$ cat config.mk
export PLATFORM = ihp-sg13g2
export DESIGN_NAME = pixel_point_op
export DESIGN_NICKNAME = d
export VERILOG_FILES = /design/src/rtl/pixel_point_op.sv
export SDC_FILE = /design/constraint.sdc
export NUM_CORES = 1
export LEC_CHECK = 0
export BUFFER_PORTS_ARGS = -buffer_cell sg13g2_buf_2
export CORE_MARGIN = 35
export CORE_UTILIZATION = 45
export DETAILED_ROUTE_END_ITERATION = 8
export PLACE_DENSITY_LB_ADDON = 0.08
export SYNTH_ARGS = -nofsm -noshare
export SYNTH_HDL_FRONTEND = slang
export SYNTH_SLANG_ARGS = --single-unit
$ cat constraint.sdc
create_clock -name clk -period 2 [get_ports clk]
set_input_delay 0.1 -clock clk [delete_from_list [all_inputs] [get_ports clk]]
set_output_delay 0.1 -clock clk [all_outputs]
set_load 0.01 [all_outputs]
$ cat src/rtl/pixel_point_op.sv
// Per-pixel point operation on the centre pixel of a neighbourhood vector: bypass, invert,
// brightness, threshold or grayscale. It has a 3-stage valid/ready pipeline. Define POINTOP_SATCNT_EN to add sat_count.
module pixel_point_op #(
   parameter int CW = 4,
   parameter int NB = 9
) (
   input  logic                 clk,
   input  logic                 reset,
   input  logic [2:0]           mode,
   input  logic signed [CW:0]   offset,
   input  logic [CW-1:0]        thresh,
   input  logic                 in_valid,
   output logic                 in_ready,
   input  logic                 in_sof,
   input  logic [NB*3*CW-1:0]   color_data,
   output logic                 out_valid,
   input  logic                 out_ready,
   output logic                 out_sof,
   output logic [3*CW-1:0]      filter_rgb_out
`ifdef POINTOP_SATCNT_EN
   ,
   output logic [15:0]          sat_count
`endif
);

   localparam int PW = 3*CW;
   localparam int VW = CW+2;
   localparam logic [CW-1:0] MAX = '1;

   typedef logic signed [VW-1:0] wide_t;

   // Values are bounded to (-2^CW, 2^(CW+1)), so bit VW-1 is the sign and bit CW flags > MAX.
   function automatic logic [CW-1:0] sat_chan(input wide_t v);
      if (v[VW-1])
         sat_chan = '0;
      else if (v[CW])
         sat_chan = MAX;
      else
         sat_chan = v[CW-1:0];
   endfunction

   function automatic logic clamped(input wide_t v);
      clamped = v[VW-1] | v[CW];
   endfunction

   logic [2:0]         cfg_mode;
   logic signed [CW:0] cfg_off;
   logic [CW-1:0]      cfg_thr;

   logic               vld_p1, sof_p1;
   logic [PW-1:0]      pix_p1;
   logic [2:0]         mode_p1;
   logic signed [CW:0] off_p1;
   logic [CW-1:0]      thr_p1;

   logic               vld_p2, sof_p2;
   wide_t              val_p2 [3];
   wide_t              val_nx [3];

   logic               vld_p3, sof_p3;
   logic [PW-1:0]      rgb_p3;
   logic [PW-1:0]      rgb_nx;

   logic               ld1, ld2, ld3, in_xfer;
   logic [CW+4:0]      r_ext, g_ext, b_ext, y_sum;
   logic [CW-1:0]      gray, ch;
   wide_t              ch_w, off_w;
   logic               unused_ok;

   assign ld3       = !vld_p3 || out_ready;
   assign ld2       = !vld_p2 || ld3;
   assign ld1       = !vld_p1 || ld2;
   assign in_ready  = ld1;
   assign in_xfer   = in_valid && ld1;
   assign unused_ok = ^{color_data[(NB-1)*PW-1:0], y_sum[3:0], y_sum[CW+4]};

   // S1: capture centre pixel and the config it will be processed with
   always_ff @(posedge clk) begin
      if (in_xfer) begin
         pix_p1  <= color_data[NB*PW-1 -: PW];
         mode_p1 <= in_sof ? mode   : cfg_mode;
         off_p1  <= in_sof ? offset : cfg_off;
         thr_p1  <= in_sof ? thresh : cfg_thr;
      end
      if (ld2 && vld_p1)
         val_p2 <= val_nx;
   end

   // S2: per-channel operation in widened signed arithmetic
   always_comb begin
      r_ext = (CW+5)'(pix_p1[PW-1 -: CW]);
      g_ext = (CW+5)'(pix_p1[2*CW-1 -: CW]);
      b_ext = (CW+5)'(pix_p1[CW-1:0]);
      y_sum = (r_ext << 2) + r_ext + (g_ext << 3) + g_ext + (b_ext << 1);
      gray  = y_sum[CW+3:4];
      off_w = wide_t'(off_p1);
      ch    = '0;
      ch_w  = '0;
      for (int i = 0; i < 3; i++) begin
         ch   = pix_p1[(2-i)*CW +: CW];
         ch_w = wide_t'({2'b00, ch});
         case (mode_p1)
            3'd1:    val_nx[i] = wide_t'({2'b00, MAX - ch});
            3'd2:    val_nx[i] = ch_w + off_w;
            3'd3:    val_nx[i] = (ch >= thr_p1) ? wide_t'({2'b00, MAX}) : '0;
            3'd4:    val_nx[i] = wide_t'({2'b00, gray});
            default: val_nx[i] = ch_w;
         endcase
      end
   end

   // S3: saturate to the channel range and present at the output
   always_comb begin
      rgb_nx = {sat_chan(val_p2[0]), sat_chan(val_p2[1]), sat_chan(val_p2[2])};
   end

   always_ff @(posedge clk) begin
      if (!reset) begin
         vld_p1   <= 1'b0;
         sof_p1   <= 1'b0;
         vld_p2   <= 1'b0;
         sof_p2   <= 1'b0;
         vld_p3   <= 1'b0;
         sof_p3   <= 1'b0;
         rgb_p3   <= '0;
         cfg_mode <= '0;
         cfg_off  <= '0;
         cfg_thr  <= '0;
      end else begin
         if (ld1) begin
            vld_p1 <= in_valid;
            sof_p1 <= in_valid && in_sof;
         end
         if (ld2) begin
            vld_p2 <= vld_p1;
            sof_p2 <= vld_p1 && sof_p1;
         end
         if (ld3) begin
            vld_p3 <= vld_p2;
            sof_p3 <= vld_p2 && sof_p2;
            if (vld_p2)
               rgb_p3 <= rgb_nx;
         end
         if (in_xfer && in_sof) begin
            cfg_mode <= mode;
            cfg_off  <= offset;
            cfg_thr  <= thresh;
         end
      end
   end

   assign out_valid      = vld_p3;
   assign out_sof        = sof_p3;
   assign filter_rgb_out = rgb_p3;

`ifdef POINTOP_SATCNT_EN
   // Clamp count travels with the pixel; the running total snapshots into sat_count at each SOF
   logic [1:0]  nclamp_nx, nclamp_p3;
   logic [15:0] run_cnt;
   logic [16:0] run_sum;

   assign nclamp_nx = {1'b0, clamped(val_p2[0])} + {1'b0, clamped(val_p2[1])}
                    + {1'b0, clamped(val_p2[2])};
   assign run_sum   = {1'b0, run_cnt} + 17'(nclamp_p3);

   always_ff @(posedge clk) begin
      if (ld3 && vld_p2)
         nclamp_p3 <= nclamp_nx;
   end

   always_ff @(posedge clk) begin
      if (!reset) begin
         run_cnt   <= '0;
         sat_count <= '0;
      end else if (vld_p3 && out_ready) begin
         if (sof_p3) begin
            sat_count <= run_cnt;
            run_cnt   <= 16'(nclamp_p3);
         end else begin
            run_cnt <= run_sum[16] ? 16'hFFFF : run_sum[15:0];
         end
      end
   end
`endif

endmodule
==> flow_results.xml, run 1 <==
<?xml version="1.0" encoding="UTF-8"?>
<metrics>
  <group name="setup_path">
    <metric name="worstPathRequired" unit="ps">2210</metric>
    <metric name="timing.rr.start" unit="">pix_p1[6]</metric>
    <metric name="crit_path_max_fanout" unit="">7</metric>
    <metric name="critPathCaptureType" unit="">flop</metric>
    <metric name="endpoint_of_the_worst_register_to_register_path" unit="">val_p2[15]</metric>
    <metric name="worst_setup_path_start_kind" unit="">flop</metric>
    <metric name="critical_path.top_delay_family" unit="">simple AND/OR/NAND/NOR gates</metric>
    <metric name="crit_type" unit="">reg -&gt; reg</metric>
    <metric name="critPathBufInv" unit="">1</metric>
    <metric name="worst_setup_path_endpoint" unit="">val_p2[15]</metric>
    <metric name="cp_slowest_cell" unit="">o21ai_1</metric>
    <metric name="worst_reg2reg_setup_slack" unit="ps">220</metric>
    <metric name="worst-r2r-cell-count" unit="">10</metric>
    <metric name="cp-startpoint" unit="">pix_p1[6]</metric>
    <metric name="cp_num_cells" unit="">10</metric>
    <metric name="cell_by_cell_listing_of_the_critical_path" unit="">buf_1, and3_1, a21o_1, o21ai_1, or2_1, nand2_1, nand2_1, a221oi_1, or4_1, o21ai_1</metric>
    <metric name="max_stage_delay" unit="ps">280</metric>
    <metric name="critical_path_arrival" unit="ps">1990</metric>
  </group>
  <group name="synth">
    <metric name="yosys.area_share.simple" unit="">0.2033</metric>
    <metric name="synth-warning-count" unit="">1</metric>
    <metric name="syn-instance-count" unit="">586</metric>
    <metric name="yosys_register_bits" unit="">72</metric>
    <metric name="ys_dominant_reg_cell" unit="">dfrbpq_1</metric>
    <metric name="synthesis.area_per_instance" unit="sq um">14.73</metric>
    <metric name="post_synth_mux_area_share" unit="">0.04437</metric>
    <metric name="ys_types" unit="">34</metric>
    <metric name="largest_family_of_logic_cells_by_synthesized_area" unit="">simple AND/OR/NAND/NOR gates</metric>
    <metric name="post_syn_area" unit="sq mm">0.008629</metric>
    <metric name="seq_area_frac_synth" unit="">0.4088</metric>
    <metric name="post_synth_xor_area_fraction" unit="">0.06729</metric>
    <metric name="synth_compound_area_frac" unit="">0.1917</metric>
  </group>
  <group name="sta">
    <metric name="worst_slack" unit="ps">215.7</metric>
    <metric name="unrepaired_setup_endpoints_after_global_routing" unit="">no</metric>
    <metric name="layout_worst_path_cycle_share" unit="">0.8921</metric>
    <metric name="fin_worst_skew" unit="ps">7.234</metric>
    <metric name="drv_fanout" unit="">1</metric>
    <metric name="timing_max_transition_violations_final" unit="">0</metric>
    <metric name="timing.final.setup_violations" unit="">0</metric>
    <metric name="whs" unit="ps">11.34</metric>
    <metric name="finalHoldViolCount" unit="">0</metric>
    <metric name="worstMarginPinSlew" unit="ps">349.4</metric>
    <metric name="finalCriticalPeriod" unit="ps">1784</metric>
    <metric name="slew_headroom" unit="">0.8607</metric>
    <metric name="totalNegativeSetupSlack" unit="ps">0</metric>
    <metric name="fmax" unit="MHz">560.4</metric>
  </group>
  <group name="place">
    <metric name="dp_worst_setup_slack" unit="ps">174.2</metric>
    <metric name="finalWeightedCongestion" unit="">0.5090</metric>
    <metric name="placed_cell_area" unit="sq mm">0.009310</metric>
    <metric name="dp.final_hpwl" unit="um">13250</metric>
    <metric name="port_buffers" unit="">43</metric>
  </group>
  <group name="grt">
    <metric name="grt_start_max_net_pins" unit="">17</metric>
    <metric name="antenna_found_initial" unit="">0</metric>
    <metric name="grt_util_all_layers" unit="">0.05282</metric>
    <metric name="vias_in_the_first_global_route" unit="">4173</metric>
    <metric name="grt_first_pass_wirelength" unit="um">26580</metric>
    <metric name="grt.overflow.total" unit="">0</metric>
  </group>
  <group name="clock_tree">
    <metric name="cts.clk_slew.worst_paths" unit="ps">30</metric>
    <metric name="clock-root-buffer" unit="">buf_4</metric>
    <metric name="cts_tree" unit="">built</metric>
    <metric name="clock_sink_count" unit="">72</metric>
    <metric name="h-tree-depth" unit="">4</metric>
    <metric name="clock_path_buffers" unit="">2</metric>
    <metric name="tritoncts.num_buffers" unit="">17</metric>
    <metric name="number_of_cells_upsized_or_downsized_after_cts" unit="">0</metric>
    <metric name="worst_skew_pair.late_latency" unit="ps">340</metric>
  </group>
  <group name="power_and_ir_drop">
    <metric name="clkPwrFrac" unit="">0.252</metric>
    <metric name="p_seq_frac" unit="">0.542</metric>
    <metric name="power_per_cell_area" unit="mW/mm^2">403.1</metric>
    <metric name="p_leak" unit="nW">550.4</metric>
    <metric name="worst_ir_drop_vdd" unit="V">0.007187</metric>
    <metric name="comb_power_share" unit="">0.206</metric>
    <metric name="internal_power" unit="mW">3.106</metric>
    <metric name="netSwitchingFraction" unit="">0.2399</metric>
    <metric name="total_switching_power" unit="uW">980.5</metric>
  </group>
  <group name="layout">
    <metric name="finish.net_count" unit="">868</metric>
    <metric name="areaGrowthSynthToFinish" unit="%">17.47</metric>
    <metric name="combined_area_of_the_multi_input_logic_cells" unit="sq mm">0.004373</metric>
    <metric name="antenna-diode-count" unit="">0</metric>
    <metric name="n_fill_cell" unit="">1094</metric>
    <metric name="final_layout_size_suffix_gt1_frac" unit="">0.09613</metric>
    <metric name="final_design_area_no_fill" unit="sq mm">0.01014</metric>
    <metric name="area.sequential" unit="sq mm">0.003527</metric>
  </group>
  <group name="flow_run">
    <metric name="cap_violations" unit="">0</metric>
  </group>
  <group name="route">
    <metric name="wl_per_cell" unit="um">22.54</metric>
    <metric name="drc" unit="">0</metric>
    <metric name="drt-vias-per-instance" unit="">5.617</metric>
    <metric name="drt_iter0_markers" unit="">238</metric>
    <metric name="detail_route.wirelength" unit="um">16880</metric>
    <metric name="num_vias" unit="">4207</metric>
    <metric name="number_of_nets_still_failing_antenna_checks_after_routing" unit="">0</metric>
    <metric name="drt_pre_antenna_iters" unit="">5</metric>
  </group>
  <group name="floorplanning">
    <metric name="chipHeight" unit="um">208.5</metric>
    <metric name="starting_density_of_the_core" unit="">0.4718</metric>
    <metric name="fp.coreArea" unit="sq mm">0.01829</metric>
    <metric name="fp-row-count" unit="">35</metric>
    <metric name="dieWidth" unit="um">208.5</metric>
    <metric name="tapcell.inserted" unit="">0</metric>
    <metric name="ioPinCount" unit="">140</metric>
    <metric name="die-area" unit="sq mm">0.04346</metric>
  </group>
  <group name="hold_path">
    <metric name="hold_path_class" unit="">in -&gt; reg</metric>
  </group>
  <group name="status">
    <metric name="failing_checks" unit="">max-fanout violations</metric>
    <metric name="status" unit="">finished, violations left</metric>
  </group>
</metrics>
final cells by class:
type	instances	area share
Sequential cell	72	0.3479
Clock buffer	17	0.03866
Multi-Input combinational cell	437	0.4314
Tie cell	72	0.05155
Timing Repair Buffer	114	0.1104
Clock inverter	8	0.004296
Inverter	29	0.01575
cell usage in the layout, fill, tap and decap left out, types with 23 or more instances in the layout:
cell / Yosys / final
a21oi_1: 58 / 58
nor2_1: 55 / 55
inv_1: 28 / 36
nand2_1: 55 / 55
xnor2_1: 27 / 27
buf_2: 4 / 46
buf_1: 32 / 45
dlygate4sd3_1: 0 / 23
dfrbpq_1: 72 / 72
o21ai_1: 63 / 63
tiehi: 1 / 72
state kept, by name, indices dropped and copies added, names as in the netlist:
name,flops
out_valid,1
vld_p2,1
cfg_off,5
filter_rgb_out,12
pix_p1,12
sof_p1,1
cfg_mode,3
vld_p1,1
thr_p1,4
cfg_thr,4
mode_p1,3
off_p1,5
out_sof,1
sof_p2,1
val_p2,18
metal layers:
metal   GRT usage  wire [um]  vias to the layer above
Metal1          -          -                     2289
Metal2     0.1311       9082                     1831
Metal3    0.08490       7370                       87
Metal4          0        429                        0
Metal5          0          0                        -
worst reg2reg max path: stages (launching register included):
cell and delay (ps):
dfrbpq_1 240, buf_1 130, and3_1 100, a21o_1 110, o21ai_1 280, or2_1 190
nand2_1 110, nand2_1 80, a221oi_1 90, or4_1 280, o21ai_1 60
power by group through the flow:
stage	clock network (mW)	logic, mW	registers (mW)
after floorplan	0	0.698	2.19
after global placement	0	0.786	2.23
after detailed placement	0	0.803	2.24
after CTS	1.06	0.834	2.22
after global routing	1.12	0.943	2.23
final	1.03	0.843	2.21
metrics by stage:
step	util	total power, mW	instances
after global placement	0.5090	3.017	699
after floorplan	-	2.884	657
final	0.5543	4.087	749
after CTS	0.5534	4.109	747
after global routing	0.5543	4.289	749
after detailed placement	0.5090	3.038	699
timing repair:
action,CTS,global route
endpoints found under the hold margin,29,0
hold buffers,23,0
endpoints found under the setup margin,0,4
setup buffers,0,2
cell families (layout without fill, tap and decap cells):
logic type | count (synthesis) | after routing
other | 1 | 72
AOI/OAI and AO/OA | 165 | 165
and+or+nand+nor | 211 | 211
xor gates and xnor gates | 40 | 40
DFF | 72 | 72
buffers and inverters | 76 | 168
muxes | 21 | 21
worst min path at each step:
stage	startpoint	to	slack, ps	cells after the start
3_3_place_gp	color_data[105]	pix_p1[9]	260	3
4_1_cts	thresh[0]	thr_p1[0]	5	3
6_report	thresh[0]	thr_p1[0]	10	3
5_1_grt	thresh[2]	cfg_thr[2]	9	3
2_1_floorplan	reset	sof_p2	190	2
3_5_place_dp	color_data[101]	pix_p1[5]	270	3
cells in the mapped netlist, drive strengths merged, types with 2 or more instances:
cell type	count	area share
a21o	11	0.016
a21oi	61	0.066
a221oi	13	0.022
a22oi	17	0.021
and2	16	0.017
and3	3	0.0044
buf	47	0.065
dfrbpq	72	0.41
inv	29	0.019
mux2	21	0.044
nand2	57	0.049
nand2b	11	0.012
nand3	9	0.0095
nor2	57	0.049
nor2b	21	0.022
nor3	21	0.022
nor4	4	0.0050
o21ai	63	0.066
or2	8	0.0084
or3	2	0.0029
xnor2	27	0.045
xor2	13	0.022
(Power assumes the default switching activity.)
==> inputs of run 2 (changes only) <==
Settings changed: CORE_UTILIZATION 45 to 55.
==> run 2 against run 1 <==
  * The run still ends with max-fanout violations unresolved
  * Global-route usage grew 0.51 points
  * Sequential cell count is the same
  * Register-to-register slack is essentially flat
  * Worst hold slack gained 28 ps
  * Clock power is essentially flat
  * Critical path type unchanged
  * Critical endpoint is now val_p2[3]
==> flow_results.xml, run 2 (synthesis gave the netlist of run 1 again) <==
<?xml version="1.0" encoding="UTF-8"?>
<metrics>
  <group name="place">
    <metric name="placed_cell_area" unit="sq mm">0.009292</metric>
    <metric name="port_buffers" unit="">43</metric>
    <metric name="dp.final_hpwl" unit="um">13010</metric>
    <metric name="dp_worst_setup_slack" unit="ps">177.6</metric>
    <metric name="finalWeightedCongestion" unit="">0.4945</metric>
  </group>
  <group name="floorplanning">
    <metric name="chipHeight" unit="um">195.3</metric>
    <metric name="dieWidth" unit="um">195.3</metric>
    <metric name="tapcell.inserted" unit="">0</metric>
    <metric name="fp.coreArea" unit="sq mm">0.01510</metric>
    <metric name="fp-row-count" unit="">32</metric>
    <metric name="ioPinCount" unit="">140</metric>
    <metric name="die-area" unit="sq mm">0.03813</metric>
    <metric name="starting_density_of_the_core" unit="">0.5716</metric>
  </group>
  <group name="route">
    <metric name="wl_per_cell" unit="um">22.38</metric>
    <metric name="drt_pre_antenna_iters" unit="">4</metric>
    <metric name="detail_route.wirelength" unit="um">16720</metric>
    <metric name="drt-vias-per-instance" unit="">5.732</metric>
    <metric name="drt_iter0_markers" unit="">244</metric>
    <metric name="num_vias" unit="">4282</metric>
    <metric name="drc" unit="">0</metric>
    <metric name="number_of_nets_still_failing_antenna_checks_after_routing" unit="">0</metric>
  </group>
  <group name="sta">
    <metric name="unrepaired_setup_endpoints_after_global_routing" unit="">no</metric>
    <metric name="layout_worst_path_cycle_share" unit="">0.8935</metric>
    <metric name="fin_worst_skew" unit="ps">11.45</metric>
    <metric name="totalNegativeSetupSlack" unit="ps">0</metric>
    <metric name="drv_fanout" unit="">1</metric>
    <metric name="worstMarginPinSlew" unit="ps">318.6</metric>
    <metric name="finalCriticalPeriod" unit="ps">1787</metric>
    <metric name="slew_headroom" unit="">0.8730</metric>
    <metric name="timing.final.setup_violations" unit="">0</metric>
    <metric name="finalHoldViolCount" unit="">0</metric>
    <metric name="worst_slack" unit="ps">213.0</metric>
    <metric name="fmax" unit="MHz">559.6</metric>
    <metric name="timing_max_transition_violations_final" unit="">0</metric>
  </group>
  <group name="layout">
    <metric name="largest_register_ff_count" unit="">18</metric>
    <metric name="finish.net_count" unit="">866</metric>
    <metric name="regMostFlops" unit="">val_p2</metric>
    <metric name="final_design_area_no_fill" unit="sq mm">0.01013</metric>
    <metric name="final_cell_mix" unit="">72 x dfrbpq_1, 72 x tiehi, 63 x o21ai_1, 58 x a21oi_1</metric>
    <metric name="final_layout_size_suffix_gt1_frac" unit="">0.09371</metric>
    <metric name="areaGrowthSynthToFinish" unit="%">17.37</metric>
    <metric name="antenna-diode-count" unit="">0</metric>
    <metric name="n_fill_cell" unit="">791</metric>
  </group>
  <group name="hold_path">
    <metric name="hold_path_depth" unit="">3</metric>
    <metric name="hold_path_class" unit="">in -&gt; reg</metric>
  </group>
  <group name="setup_path">
    <metric name="worst_setup_path_endpoint" unit="">val_p2[3]</metric>
    <metric name="worstPathRequired" unit="ps">2210</metric>
    <metric name="crit_path_max_fanout" unit="">7</metric>
    <metric name="cp-startpoint" unit="">pix_p1[8]</metric>
    <metric name="timing.rr.start" unit="">pix_p1[8]</metric>
    <metric name="worst_reg2reg_setup_slack" unit="ps">210</metric>
    <metric name="crit_type" unit="">reg -&gt; reg</metric>
    <metric name="critPathCaptureType" unit="">flop</metric>
    <metric name="worst-r2r-cell-count" unit="">9</metric>
    <metric name="worst_setup_path_start_kind" unit="">flop</metric>
    <metric name="endpoint_of_the_worst_register_to_register_path" unit="">val_p2[3]</metric>
    <metric name="critical_path_arrival" unit="ps">1990</metric>
  </group>
  <group name="power_and_ir_drop">
    <metric name="netSwitchingFraction" unit="">0.2407</metric>
    <metric name="total_switching_power" unit="uW">983.9</metric>
    <metric name="worst_ir_drop_vdd" unit="V">0.004845</metric>
    <metric name="clkPwrFrac" unit="">0.250</metric>
    <metric name="internal_power" unit="mW">3.103</metric>
    <metric name="p_seq_frac" unit="">0.542</metric>
    <metric name="post-layout-total-power" unit="mW">4.088</metric>
    <metric name="power_per_cell_area" unit="mW/mm^2">403.6</metric>
    <metric name="comb_power_share" unit="">0.208</metric>
    <metric name="p_leak" unit="nW">362.8</metric>
  </group>
  <group name="flow_run">
    <metric name="cap_violations" unit="">0</metric>
  </group>
  <group name="clock_tree">
    <metric name="h-tree-depth" unit="">4</metric>
    <metric name="clock_sink_count" unit="">72</metric>
    <metric name="number_of_cells_upsized_or_downsized_after_cts" unit="">0</metric>
    <metric name="clock-root-buffer" unit="">buf_4</metric>
    <metric name="cts.clk_slew.worst_paths" unit="ps">30</metric>
    <metric name="clock_path_buffers" unit="">2</metric>
    <metric name="cts_tree" unit="">built</metric>
    <metric name="worst_skew_pair.late_latency" unit="ps">340</metric>
    <metric name="tritoncts.num_buffers" unit="">17</metric>
  </group>
  <group name="grt">
    <metric name="grt_util_all_layers" unit="">0.05790</metric>
    <metric name="vias_in_the_first_global_route" unit="">4257</metric>
    <metric name="grt.overflow.total" unit="">0</metric>
    <metric name="antenna_found_initial" unit="">0</metric>
    <metric name="grt_start_max_net_pins" unit="">17</metric>
    <metric name="grt_first_pass_wirelength" unit="um">26580</metric>
  </group>
  <group name="status">
    <metric name="failing_checks" unit="">max-fanout violations</metric>
    <metric name="status" unit="">finished, violations left</metric>
  </group>
</metrics>
## run 2: cell count changes in the layout (fill, tap and decap cells not counted)
cell / delta
buf_1: -1
dlygate4sd3_1: +1
buf_2: -2
## run 2: area by class of cell
cell class	instances	area [sq um]	share of cell area
Sequential cell	72	3527	0.3483
Clock inverter	8	43.55	0.004300
Tie cell	72	522.5	0.05159
Clock buffer	17	391.9	0.03870
Inverter	29	159.7	0.01576
Timing Repair Buffer	112	1110	0.1096
Multi-Input combinational cell	437	4373	0.4317
## run 2: power by group through the flow
stage          Sequential [mW]  Combinational (mW)  Clock (mW)
3_3_place_gp              2.23               0.774           0
2_1_floorplan             2.19               0.698           0
4_1_cts                   2.21               0.835        1.05
3_5_place_dp              2.23               0.802           0
6_report                  2.22               0.849        1.02
5_1_grt                   2.23               0.938        1.10
## run 2: per-stage QoR
step | utilization | cells | hold slack (ps)
2_1_floorplan | - | 657 | 188.6
3_3_place_gp | 0.6155 | 697 | 261.5
3_5_place_dp | 0.6155 | 697 | 268.3
4_1_cts | 0.6703 | 746 | 22.08
5_1_grt | 0.6709 | 747 | 20.12
6_report | 0.6709 | 747 | 39.13
## run 2: routing by layer
metal,routed length [um],track usage,vias to the layer above
Metal1,-,-,2292
Metal2,9123,0.1468,1859
Metal3,6926,0.09002,131
Metal4,671,0.0006720,0
Metal5,0,0,-
## run 2: what timing repair did
| action | CTS | global route |
|---|---|---|
| hold endpoints to repair | 30 | 0 |
| hold buffers | 24 | 0 |
| setup endpoints to repair | 0 | 2 |
| setup buffers | 0 | 1 |
## run 2: critical path: stages (launching register included)
cell	delay (ps)
dfrbpq_1	260
a21oi_1	130
a221oi_1	200
xnor2_1	290
a221oi_1	150
a21oi_1	120
nand4_1	160
a221oi_1	120
or4_1	180
o21ai_1	60
## run 2: worst min path at each step
stage / endpoint / start / slack (ps)
6_report: cfg_thr[2] / thresh[2] / 40
5_1_grt: cfg_thr[2] / thresh[2] / 20
4_1_cts: cfg_thr[2] / thresh[2] / 20
3_5_place_dp: pix_p1[10] / color_data[106] / 270
3_3_place_gp: pix_p1[5] / color_data[101] / 260
2_1_floorplan: sof_p2 / reset / 190
==> inputs of run 3 (changes only) <==
==> constraint.sdc (replaced) <==
create_clock -name clk -period 2 [get_ports clk]
set_input_delay 0.5 -clock clk [delete_from_list [all_inputs] [get_ports clk]]
set_output_delay 0.5 -clock clk [all_outputs]
set_load 0.01 [all_outputs]
==> run 3 against run 2 <==
  * Die area is the same
  * Via count fell by 0.68%
  * The run still ends with max-fanout violations unresolved
  * Highest routed layer is now Metal5
  * Critical path depth unchanged
  * Total power fell by 0.62%
==> flow_results.xml, run 3 (synthesis gave the netlist of run 1 again) <==
<?xml version="1.0" encoding="UTF-8"?>
<metrics>
  <group name="layout">
    <metric name="final_cell_mix" unit="">72 x dfrbpq_1, 72 x tiehi, 63 x o21ai_1, 58 x a21oi_1</metric>
    <metric name="final_layout_size_suffix_gt1_frac" unit="">0.1003</metric>
    <metric name="antenna-diode-count" unit="">0</metric>
    <metric name="finish.net_count" unit="">847</metric>
    <metric name="regMostFlops" unit="">val_p2</metric>
    <metric name="n_fill_cell" unit="">809</metric>
    <metric name="largest_register_ff_count" unit="">18</metric>
    <metric name="finish.utilization" unit="">0.6477</metric>
    <metric name="areaGrowthSynthToFinish" unit="%">13.31</metric>
  </group>
  <group name="setup_path">
    <metric name="worst_setup_path_start_kind" unit="">flop</metric>
    <metric name="worstPathRequired" unit="ps">2200</metric>
    <metric name="crit_path_max_fanout" unit="">8</metric>
    <metric name="endpoint_of_the_worst_register_to_register_path" unit="">val_p2[3]</metric>
    <metric name="worst_reg2reg_setup_slack" unit="ps">160</metric>
    <metric name="critPathCaptureType" unit="">flop</metric>
    <metric name="worst-r2r-cell-count" unit="">9</metric>
    <metric name="timing.rr.start" unit="">pix_p1[8]</metric>
    <metric name="crit_type" unit="">reg -&gt; reg</metric>
    <metric name="critical_path_arrival" unit="ps">2050</metric>
  </group>
  <group name="power_and_ir_drop">
    <metric name="p_leak" unit="nW">378.5</metric>
    <metric name="netSwitchingFraction" unit="">0.2420</metric>
    <metric name="total_switching_power" unit="uW">983.0</metric>
    <metric name="internal_power" unit="mW">3.079</metric>
    <metric name="comb_power_share" unit="">0.202</metric>
    <metric name="clkPwrFrac" unit="">0.252</metric>
    <metric name="worst_ir_drop_vdd" unit="V">0.01073</metric>
    <metric name="power_per_cell_area" unit="mW/mm^2">415.5</metric>
    <metric name="p_seq_frac" unit="">0.545</metric>
  </group>
  <group name="route">
    <metric name="num_vias" unit="">4253</metric>
    <metric name="wl_per_cell" unit="um">22.71</metric>
    <metric name="drt_pre_antenna_iters" unit="">4</metric>
    <metric name="number_of_nets_still_failing_antenna_checks_after_routing" unit="">0</metric>
    <metric name="detail_route.wirelength" unit="um">16530</metric>
    <metric name="drc" unit="">0</metric>
    <metric name="drt-vias-per-instance" unit="">5.842</metric>
    <metric name="drt_iter0_markers" unit="">307</metric>
  </group>
  <group name="grt">
    <metric name="gr-usage-metal2" unit="">0.1504</metric>
    <metric name="grt.overflow.total" unit="">0</metric>
    <metric name="grt_start_max_net_pins" unit="">17</metric>
    <metric name="global_route.peak_usage_layer" unit="">Metal2</metric>
    <metric name="globalRoutemetal3Util" unit="">0.08851</metric>
    <metric name="use_metal4" unit="">0</metric>
    <metric name="vias_in_the_first_global_route" unit="">4176</metric>
    <metric name="grt_first_pass_wirelength" unit="um">26720</metric>
    <metric name="grt_util_all_layers" unit="">0.05812</metric>
    <metric name="antenna_found_initial" unit="">0</metric>
  </group>
  <group name="clock_tree">
    <metric name="h-tree-depth" unit="">4</metric>
    <metric name="number_of_cells_upsized_or_downsized_after_cts" unit="">0</metric>
    <metric name="tritoncts.num_buffers" unit="">17</metric>
    <metric name="clock_path_buffers" unit="">2</metric>
    <metric name="cts_tree" unit="">built</metric>
    <metric name="clock_sink_count" unit="">72</metric>
    <metric name="cts.clk_slew.worst_paths" unit="ps">30</metric>
    <metric name="worst_skew_pair.late_latency" unit="ps">330</metric>
    <metric name="postCtsSetupRepairBufs" unit="">0</metric>
    <metric name="post_cts_hold_buffer_count" unit="">0</metric>
    <metric name="clock-root-buffer" unit="">buf_4</metric>
  </group>
  <group name="sta">
    <metric name="worstMarginPinSlew" unit="ps">380.3</metric>
    <metric name="totalNegativeSetupSlack" unit="ps">0</metric>
    <metric name="fmax" unit="MHz">543.2</metric>
    <metric name="fin_worst_skew" unit="ps">3.637</metric>
    <metric name="finalCriticalPeriod" unit="ps">1841</metric>
    <metric name="finalHoldViolCount" unit="">0</metric>
    <metric name="layout_worst_path_cycle_share" unit="">0.9205</metric>
    <metric name="drv_fanout" unit="">1</metric>
    <metric name="timing.final.setup_violations" unit="">0</metric>
    <metric name="slew_headroom" unit="">0.8483</metric>
    <metric name="timing_max_transition_violations_final" unit="">0</metric>
    <metric name="unrepaired_setup_endpoints_after_global_routing" unit="">no</metric>
  </group>
  <group name="floorplanning">
    <metric name="tapcell.inserted" unit="">0</metric>
    <metric name="dieWidth" unit="um">195.3</metric>
    <metric name="fp-row-count" unit="">32</metric>
    <metric name="ioPinCount" unit="">140</metric>
    <metric name="chipHeight" unit="um">195.3</metric>
    <metric name="die-area" unit="sq mm">0.03813</metric>
    <metric name="fp.coreArea" unit="sq mm">0.01510</metric>
    <metric name="starting_density_of_the_core" unit="">0.5716</metric>
  </group>
  <group name="hold_path">
    <metric name="hold_path_depth" unit="">2</metric>
    <metric name="hold_start" unit="">sof_p2</metric>
    <metric name="hold_path_class" unit="">reg -&gt; reg</metric>
    <metric name="min_delay_endpoint" unit="">sof_p2</metric>
  </group>
  <group name="place">
    <metric name="dp.final_hpwl" unit="um">13210</metric>
    <metric name="port_buffers" unit="">43</metric>
    <metric name="finalWeightedCongestion" unit="">0.4998</metric>
  </group>
  <group name="status">
    <metric name="failing_checks" unit="">max-fanout violations</metric>
    <metric name="status" unit="">finished, violations left</metric>
  </group>
  <group name="flow_run">
    <metric name="cap_violations" unit="">0</metric>
  </group>
</metrics>
## run 3: cell types whose count changed in the layout (fill, tap and decap cells not counted), sizes merged
cell	change
buf	+5
dlygate4sd3	-24
## run 3: cell type report
class	instances	area, sq um	share of cell area
Inverter	29	159.7	0.01633
Sequential cell	72	3527	0.3607
Clock inverter	8	43.55	0.004454
Multi-Input combinational cell	437	4373	0.4472
Timing Repair Buffer	93	760.2	0.07775
Tie cell	72	522.5	0.05344
Clock buffer	17	391.9	0.04008
## run 3: how the worst max path moves through the flow
stage / startpoint / slack (ps) / depth (start not counted) / endpoint
after global placement: pix_p1[8] / 250 / 9 / val_p2[3]
after floorplan: out_ready / 390 / 9 / cfg_off[0]
after detailed placement: pix_p1[4] / 200 / 10 / val_p2[7]
after global routing: pix_p1[8] / 10 / 9 / val_p2[3]
after CTS: pix_p1[1] / 160 / 10 / val_p2[0]
final: pix_p1[8] / 160 / 9 / val_p2[3]
## run 3: critical path, stage by stage, from the launching register on
cell and delay (ps):
dfrbpq_1 260, buf_1 230, xnor2_1 120, o21ai_1 330, a221oi_1 170, a21oi_1 110
nand4_1 140, a221oi_1 110, or4_1 180, o21ai_1 60
## run 3: power groups by stage
stage | combinational [mW] | clock, mW | sequential [mW]
after floorplan | 0.698 | 0 | 2.19
after global placement | 0.776 | 0 | 2.23
after detailed placement | 0.809 | 0 | 2.24
after CTS | 0.812 | 1.05 | 2.22
after global routing | 0.909 | 1.12 | 2.23
final | 0.822 | 1.03 | 2.22
## run 3: through the flow
stage | instance area (sq um) | worst slack [ps] | hold slack, ps | instances | total power [mW]
finish | 9778 | 159.1 | 299.3 | 728 | 4.062
global route | 9778 | 12.72 | 301.6 | 728 | 4.261
CTS | 9776 | 158.1 | 306.4 | 728 | 4.084
detailed placement | 9341 | 195.1 | 296.0 | 703 | 3.045
global placement | 9341 | 250.9 | 285.4 | 703 | 3.008
floorplan | 9145 | 391.6 | 268.1 | 657 | 2.884
## run 3: per-layer routing
metal	share of wire	vias to the layer above	wire length, um
Metal1	-	2254	-
Metal2	0.53	1850	8784
Metal3	0.43	146	7032
Metal4	0.043	3	706
Metal5	0.00060	-	10
